### src/rtl/sudoku_pkg.sv
// sudoku_pkg: board geometry constants and cell/index types shared by solver, board store and checker
package sudoku_pkg;
    localparam int N         = 9;
    localparam int BOX       = 3;
    localparam int CELL_W    = 4;
    localparam int NCELLS    = N * N;
    localparam int BOARD_W   = NCELLS * CELL_W;
    localparam int DIGIT_MIN = 1;
    localparam int DIGIT_MAX = 9;
    typedef logic [CELL_W-1:0] cell_t;
    typedef logic [6:0]        idx_t;
    typedef logic [3:0]        rc_t;
endpackage

### src/rtl/cell_locator.sv
// cell_locator: decodes a row-major cell index into row, column, box origin and a range flag
module cell_locator
    import sudoku_pkg::*;
(
    input  logic [6:0] cell_index,
    output logic [3:0] row,
    output logic [3:0] col,
    output logic [3:0] box_row0,
    output logic [3:0] box_col0,
    output logic       in_range
);
    idx_t quo;
    idx_t rem;
    // divide by 9 for row/col, then snap each to the top-left of its 3x3 box
    always_comb begin
        quo      = cell_index / 7'(N);
        rem      = cell_index % 7'(N);
        row      = quo[3:0];
        col      = rem[3:0];
        box_row0 = (row / 4'(BOX)) * 4'(BOX);
        box_col0 = (col / 4'(BOX)) * 4'(BOX);
        in_range = cell_index <= 7'(NCELLS - 1);
    end
endmodule

### config.mk
export PLATFORM = asap7
export DESIGN_NAME = cell_locator
export DESIGN_NICKNAME = d
export VERILOG_FILES = /design/src/rtl/sudoku_pkg.sv /design/src/rtl/cell_locator.sv
export SDC_FILE = /design/constraint.sdc
export NUM_CORES = 1
export LEC_CHECK = 0
export ABC_AREA = 1
export BUFFER_PORTS_ARGS = -buffer_cell BUFx2_ASAP7_75t_R
export CORE_MARGIN = 2
export CORE_UTILIZATION = 55
export CORNER = TC
export DETAILED_ROUTE_END_ITERATION = 16
export PLACE_DENSITY = 0.83
export SYNTH_ARGS = -nofsm -noshare
export SYNTH_HDL_FRONTEND = slang
export SYNTH_SLANG_ARGS = --single-unit
### constraint.sdc
# times in ps, capacitances in fF
create_clock -name vclk -period 420
set_input_delay 42 -clock vclk [all_inputs]
set_output_delay 42 -clock vclk [all_outputs]
set_load 3 [all_outputs]
==> impl_results.md, run 1 <==
- Status: stopped before the end
- Stop stage: 4_1_cts
- Tool error: [ERROR DPL-0033] detailed placement checks failed during check placement.
- Sequential cell area fraction in the yosys report: 0
- Yosys top cell area share: 0.135
- Die Width: 8.70 microns
- Initial Util: 0.605
- Post-Syn Area per Cell: 0.100 sq um
- # port buffers: 23
- Die height: 8.70 microns
- Synth Net Count: 128
- Post_cts resized: 37
- Mapped Cells: 121
- Row cnt: 16
- Mapped Area: 12.1 sq um
- Netlist cell types: 24
- Top post-synthesis cells by area: OAI21x1 (13%), NOR2x1 (13%), NAND2x1 (12%), XOR2x2 (12%), AOI21x1 (9.6%)
- Synth area leader: OAI21x1
- Synth top cells by count: INVx1 (20), NOR2x1 (18), NAND2x1 (17)
- Hold-fix buffers, CTS: 0
- Most common cell in the netlist: INVx1
- Dpl ws: -44.3 ps
- Post-CTS Setup Repair Bufs: 9
- Ys Warns: 1
- IO Pins: 24
- GPL Wtd Cong: 0.530
- Hpwl dp: 273 microns
==> through the flow <==
step | setup TNS, ps | area [sq um] | cells
detailed placement | -313 | 17.5 | 206
global placement | -216 | 17.5 | 206
floorplan | -6.26 | 12.1 | 121
==> cells by family after synthesis <==
group / count (synthesis) / share of synthesized area
AOI/OAI and AO/OA: 31 / 0.304
xor gates and xnor gates: 10 / 0.132
adders and majority gates: 1 / 0.0108
buffers and inverters: 27 / 0.117
other: 1 / 0.00361
and+or+nand+nor: 51 / 0.433
==> run 2, diff against run 1 <==
Settings changed: CORE_AREA set to 2 2 10.1 10.3, CORE_MARGIN 2 to unset, CORE_UTILIZATION 55 to unset, DIE_AREA set to 0 0 12.1 12.3, PLACE_DENSITY 0.83 to unset, PLACE_DENSITY_LB_ADDON set to 0.15.
==> run 2 against run 1 <==
Effect of this change: the flow now finishes, with violations (negative setup slack); synthesized area did not move; synthesized cell count stayed put.
==> impl_results.md, run 2 <==
- Full die area: 149 sq um
- Largest stage delay on the critical path: 41 ps
- Finish-stage setup viols: 6
- DR WL M3: 153 microns
- Grt ovf: 0
- M4 wire len: 21 microns
- Post-route core utilization: 0.325
- # port buffers: 23
- Commonest non-fill, non-tap cells in the layout: BUFx3 (46), NOR2x1 (17), INVx1 (16)
- Initial DRC count: 3
- F_max: 2.30 GHz
- Kind of critical path: in2out
- Top post-synthesis cells by area: OAI21x1 (13%), NOR2x1 (13%), NAND2x1 (12%), XOR2x2 (12%), AOI21x1 (9.6%)
- Worst-Margin Slew: 53.3 ps
- Wire per inst: 1.15 microns
- Vias/cell: 4.47
- Failing checks: negative setup slack
- Placed Instance Area: 18.3 sq um
- Crit-path slowest cell: XOR2x2
- Total Nets Final: 196
- Post-route cell area: 21.2 sq um
- Die Width: 12.1 microns
- GRT Util Overall: 0.0239
- Vias: 1104
- Footprint of the multi-input gates: 11.1 sq um
- Mapped Area: 12.1 sq um
- Tot Pwr: 0.135 mW
- Crit path cell chain: BUFx12f > NOR2x2 > OAI21x1 > AOI21x1 > AOI21x1 > NOR2x2 > BUFx6f > NAND2x2 > OAI21x1 > XOR2x2 > OAI21x1 > AOI21x1 > BUFx6f > XOR2x2 > AOI21x1 > NOR2x1 > BUFx3
- Core ar.: 65.2 sq um
- Crit path launch type: primary input
- DRC violations left: 0
- Final Hold Vio Count: 0
- Pre-Repair DR Iteration Count: 2
- Die height: 12.3 microns
- Synth Net Count: 128
- Sequential cell area fraction in the yosys report: 0
- Total Wirelength: 285 microns
- Netlist cell types: 24
- Hold Path Class: in2out
- Largest net degree at the start of global routing: 8
- Yosys top cell area share: 0.135
- Hpwl dp: 268 microns
- Worst EP required: 378 ps
- GPL Wtd Cong: 0.528
- Hold WS: 176 ps
- RSZ-0062 raised after global routing: yes
- N_diodes: 0
- Share of layout cells above drive strength 1: 0.572
- Wire length on M2: 105 microns
- Most used cell, CP: AOI21x1
- Delay-heaviest family, CP: compound AO/OA/AOI/OAI gates
- Ys Warns: 1
- Critical path fanouts, max: 5
- Status: complete, but fails checks
- Synth area leader: OAI21x1
- Vias in the first global route: 1169
- Hold-fix buffers, CTS: 0
- CP Capture Type: output port
- Worst setup margin: -14.3 ps
- Max Slew Vio Count: 0
- First-pass GRT wire length: 501 microns
- Synth top cells by count: INVx1 (20), NOR2x1 (18), NAND2x1 (17)
- Tmin final: 434 ps
- Sequential cell count: 0
- Pwr per Cell Area: 6400 nW/um^2
- Worst slew margin: 0.833
- ANT nets after route: 0
- Fill cells: 360
- Mapped Cells: 121
- Arrival time at the worst endpoint: 392 ps
- Post-Syn Area per Cell: 0.100 sq um
- Leakage: 17.8 nW
- Commonest non-fill, non-tap cell in the layout: BUFx3
- Maximum vdd ir drop: 0.00121 V
- IO Pins: 24
- Maxcap violations: 0
- CP bufs+invs: 4
- P&R area growth vs syn: 74.5%
- Most common cell in the netlist: INVx1
- Initial Util: 0.186
- Clkbuf count: 0
- Setup TNS: -52.9 ps
- Register area: 0 sq um
- Crit share post-route: 1.03
- Row cnt: 30
## run 2: logic make-up (layout without fill, tap and decap cells)
group                    count (synthesis)  in the layout  synth area share
AO/OA/AOI/OAI                           31             31             0.304
XOR/XNOR                                10             10             0.132
buffers and inverters                   27             93             0.117
AND/OR/NAND/NOR                         51             51             0.433
adder cells (fa/ha/maj)                  1              1            0.0108
other                                    1              1           0.00361
## run 2: final timing paths
check,start,end,slack (ps),cells after the start
worst min-delay path,cell_index[1],row[0],176,5
worst max-delay path,cell_index[5],box_col0[0],-14,17
## run 2: repair_timing
item / in CTS / in global routing
resized for setup: 35 / 6
pin swaps: 28 / 7
setup buffers: 11 / 3
setup endpoints to repair: 11 / 10
## run 2: layout make-up
type / instances / share of cell area
Multi-Input combinational cell: 93 / 0.523
Tap cell: 60 / 0.0826
Timing Repair Buffer: 70 / 0.338
Tie cell: 1 / 0.00207
Inverter: 23 / 0.0537
## run 2: metal layers
| metal | vias to the layer above | part of all wire | global-route usage |
|---|---|---|---|
| M5 | 0 | 0.018 | 0.00165 |
| M1 | 509 | - | - |
| M7 | - | 0 | 0 |
| M2 | 564 | 0.37 | 0.0468 |
| M4 | 7 | 0.074 | 0.00820 |
| M3 | 24 | 0.54 | 0.0569 |
| M6 | 0 | 0 | 0 |
## run 2: report_power, final
part	internal [mW]	switching, mW
clock network	0	0
logic	0.0661	0.0692
registers	0	0
total	0.0661	0.0692
## run 2: through the flow
step	instances	setup WS, ps
after floorplan	121	-4.05
after global routing	247	-32.0
after detailed placement	233	-43.0
final	247	-14.3
after global placement	233	-36.0
after CTS	244	-17.3
Power figures use the tool's default switching activity.
==> run 3, diff against run 2 <==
Settings changed: BUFFER_PORTS_ARGS -buffer_cell BUFx2_ASAP7_75t_R to unset, DONT_BUFFER_PORTS set to 1.
==> run 3 against run 2 <==
Effect of this change: the flow now finishes without violations; core utilization down 4.7 points; final area down 15%; wire length down 2.8%; total power down 12%; sequential cell count unchanged; via count down 6.9%; largest cell class unchanged.
==> impl_results.md, run 3 (same netlist as run 2, synthesis figures left out) <==
- Largest net degree at the start of global routing: 8
- Largest stage delay on the critical path: 40 ps
- Kind of critical path: in2out
- Internal power: 0.0541 mW
- Switching part of the total: 0.545
- Core ar.: 65.2 sq um
- Pwr per Cell Area: 6580 nW/um^2
- # port buffers: 0
- Clock network power share: 0
- Vias in the first global route: 1034
- Total Wirelength: 277 microns
- Dpl ws: -8.09 ps
- Initial Util: 0.186
- Crit-path slowest cell: XOR2x2
- ANT nets after route: 0
- Tot Pwr: 0.119 mW
- Arrival time at the worst endpoint: 371 ps
- Status: finished clean
- Share of layout cells above drive strength 1: 0.506
- Register area: 0 sq um
- Worst setup margin: 7.42 ps
- Final std cells w/o fill: 224
- F_max: 2.42 GHz
- Critical path fanouts, max: 6
- P&R area growth vs syn: 49.0%
- Comb pwr share: 1.000
- Crit share post-route: 0.982
- Post-route core utilization: 0.277
- Vias: 1028
- IO Pins: 24
- Delay-heaviest family, CP: compound AO/OA/AOI/OAI gates
- Maxcap violations: 0
- Vias/cell: 4.59
- Commonest non-fill, non-tap cells in the layout: BUFx3 (45), INVx1 (17), NOR2x1 (16)
- Setup TNS: 0 ps
- Most used cell, CP: AOI21x1
- Max Slew Vio Count: 0
- Total Nets Final: 173
- CP bufs+invs: 3
- GRT Util Overall: 0.0227
- Leakage: 13.7 nW
- Maximum vdd ir drop: 0.000851 V
- Worst EP required: 378 ps
- RSZ-0062 raised after global routing: yes
- Full die area: 149 sq um
- Wire per inst: 1.24 microns
- Initial DRC count: 20
- Post-route cell area: 18.1 sq um
- Crit path launch type: primary input
- Hold Path Class: in2out
- Sequential cell count: 0
- Grt ovf: 0
- Worst slew margin: 0.824
- Hpwl dp: 263 microns
- Row cnt: 30
- Dpl cells: 213
- CP Capture Type: output port
- Die Width: 12.1 microns
- Clkbuf count: 0
- Commonest non-fill, non-tap cell in the layout: BUFx3
- Hold WS: 134 ps
- Crit path cell chain: AND2x4 > INVx2 > AOI21x1 > AOI21x1 > NOR2x2 > BUFx6f > NAND2x2 > OAI21x1 > XOR2x2 > OAI21x1 > AOI21x1 > BUFx3 > XOR2x2 > AOI21x1 > NOR2x1
- GPL Wtd Cong: 0.510
- Finish-stage setup viols: 0
- First-pass GRT wire length: 469 microns
- Final Hold Vio Count: 0
- DRC violations left: 0
- Placed Instance Area: 16.7 sq um
- Seq pwr share: 0
- Pre-Repair DR Iteration Count: 2
- Tmin final: 413 ps
- N_diodes: 0
- Net Sw Power: 0.0649 mW
- Worst-Margin Slew: 56.2 ps
- Die height: 12.3 microns
- Hold-fix buffers, CTS: 0
[run 3: layout make-up]
type | count | area [sq um]
fillers | 341 | 47.1
well taps | 60 | 1.75
multi-input cells | 93 | 10.9
tie cells | 1 | 0.0437
repair buffers | 47 | 4.23
inverters | 23 | 1.12
[run 3: power by group through the flow]
| stage | logic [mW] | clock network [mW] | registers, mW |
|---|---|---|---|
| finish | 0.119 | 0 | 0 |
| global route | 0.126 | 0 | 0 |
| CTS | 0.113 | 0 | 0 |
| detailed placement | 0.108 | 0 | 0 |
| global placement | 0.108 | 0 | 0 |
| floorplan | 0.0810 | 0 | 0 |
[run 3: path summary, 6_finish.rpt]
path	depth (start not counted)	endpoint	start
setup / recovery	15	box_col0[0]	cell_index[6]
hold / removal	3	row[2]	cell_index[4]
[run 3: per-layer routing]
| layer | global-route usage | wire length, microns |
|---|---|---|
| M5 | 0.000827 | 4 |
| M7 | 0 | 0 |
| M2 | 0.0444 | 103 |
| M4 | 0.0122 | 29 |
| M3 | 0.0509 | 139 |
| M6 | 0 | 0 |
[run 3: what timing repair did]
action	4_1_cts	5_1_grt
gates resized for setup	3	9
setup buffers	7	4
setup endpoints to repair	7	8
pin swaps	6	16
cloned	0	0
==> run 4, diff against run 3 <==
Settings changed: RECOVER_POWER set to 50.
==> run 4 against run 3 <==
Effect of this change: sequential cell count did not move; first-iteration DRC count did not move; largest cell class unchanged; worst setup slack barely moved; highest routed layer unchanged; final area fell by 0.16%.
==> impl_results.md, run 4 (same netlist as run 2, synthesis figures left out) <==
- Critical path fanouts, max: 6
- Kind of critical path: in2out
- Tmin final: 413 ps
- Register area: 0 sq um
- Share of layout cells above drive strength 1: 0.506
- Worst EP required: 378 ps
- Die Width: 12.1 microns
- Crit path launch type: primary input
- M3 Use GR: 0.0509
- RSZ-0062 raised after global routing: yes
- Largest net degree at the start of global routing: 8
- Final Hold Vio Count: 0
- Crit share post-route: 0.982
- Row cnt: 30
- Total Wirelength: 277 microns
- GRT Util Overall: 0.0227
- Hpwl dp: 263 microns
- Full die area: 149 sq um
- Setup TNS: 0 ps
- Sequential cell count: 0
- Worst slew margin: 0.824
- Leakage: 13.6 nW
- M4 wire len: 29 microns
- Commonest non-fill, non-tap cell in the layout: BUFx3
- DRC violations left: 0
- Arrival time at the worst endpoint: 371 ps
- Hold Path Class: in2out
- Pre-Repair DR Iteration Count: 2
- Commonest non-fill, non-tap cells in the layout: BUFx3 (43), INVx1 (17), NOR2x1 (16)
- Post-route core utilization: 0.277
- Tot Pwr: 0.119 mW
- Status: finished clean
- Wire length on M2: 103 microns
- Maximum vdd ir drop: 0.000851 V
- Clkbuf count: 0
- Max Slew Vio Count: 0
- M4 GRT Util: 0.0122
- # port buffers: 0
- Die height: 12.3 microns
- Vias in the first global route: 1034
- Initial DRC count: 20
- GPL Wtd Cong: 0.510
- Hold-fix buffers, CTS: 0
- Wire per inst: 1.24 microns
- N_diodes: 0
- Worst-Margin Slew: 56.2 ps
- Total Nets Final: 173
- Grt ovf: 0
- Vias: 1028
- Core ar.: 65.2 sq um
- DR WL M3: 139 microns
- Maxcap violations: 0
- P&R area growth vs syn: 48.8%
- ANT nets after route: 0
- F_max: 2.42 GHz
- CP Capture Type: output port
- Top Usage Layer GRT: M3
- Pwr per Cell Area: 6580 nW/um^2
- IO Pins: 24
- Vias/cell: 4.59
- First-pass GRT wire length: 469 microns
- M2 track utilization from global routing: 0.0444
- Finish-stage setup viols: 0
- Initial Util: 0.186
==> run 4: cell count changes in the layout (fill, tap and decap cells not counted) <==
cell / before / now
BUFx2: 0 / 2
BUFx3: 45 / 43
==> run 4: repair_timing <==
| item | 4_1_cts | 5_1_grt |
|---|---|---|
| setup buffers | 7 | 4 |
| cloned | 0 | 0 |
| gates resized for setup | 3 | 9 |
| endpoints found under the hold margin | 0 | 0 |
| pin swaps | 6 | 16 |
| setup endpoints to repair | 7 | 8 |
==> run 4: final timing paths <==
check | to | slack [ps] | start | depth (start not counted)
worst max-delay path | box_col0[0] | 7 | cell_index[6] | 15
worst min-delay path | row[2] | 136 | cell_index[4] | 3
==> run 4: power by group <==
part	switching (mW)	internal, mW	total, mW
Combinational	0.0649	0.0539	0.119
Clock	0	0	0
Sequential	0	0	0
Total	0.0649	0.0539	0.119
==> run 4: final cells by class <==
class / instances / area (sq um)
fillers: 342 / 47.1
multi-input cells: 93 / 10.9
repair buffers: 47 / 4.20
well taps: 60 / 1.75
inverters: 23 / 1.12
tie cells: 1 / 0.0437
==> run 4: stage by stage <==
step / std cells / setup slack, ps / area (sq um) / hold slack, ps
floorplan: 121 / -4.05 / 12.1 / 116
global placement: 213 / -8.35 / 16.7 / 135
detailed placement: 213 / -8.09 / 16.7 / 134
CTS: 220 / 0.691 / 17.4 / 134
global route: 224 / -7.00 / 18.1 / 139
finish: 224 / 7.41 / 18.1 / 136
==> run 4: per-layer routing <==
metal | vias to the layer above | part of all wire
M6 | 0 | 0
M7 | - | 0
M2 | 525 | 0.37
M3 | 33 | 0.50
M1 | 463 | -
M5 | 0 | 0.014
M4 | 7 | 0.10
==> run 4: critical path, cell delays in order <==
cell and delay [ps]:
AND2x4 18, INVx2 8, AOI21x1 12, AOI21x1 29, NOR2x2 22, BUFx6f 24, NAND2x2 10, OAI21x1 15
XOR2x2 40, OAI21x1 14, AOI21x1 33, BUFx3 28, XOR2x2 28, AOI21x1 19, NOR2x1 25
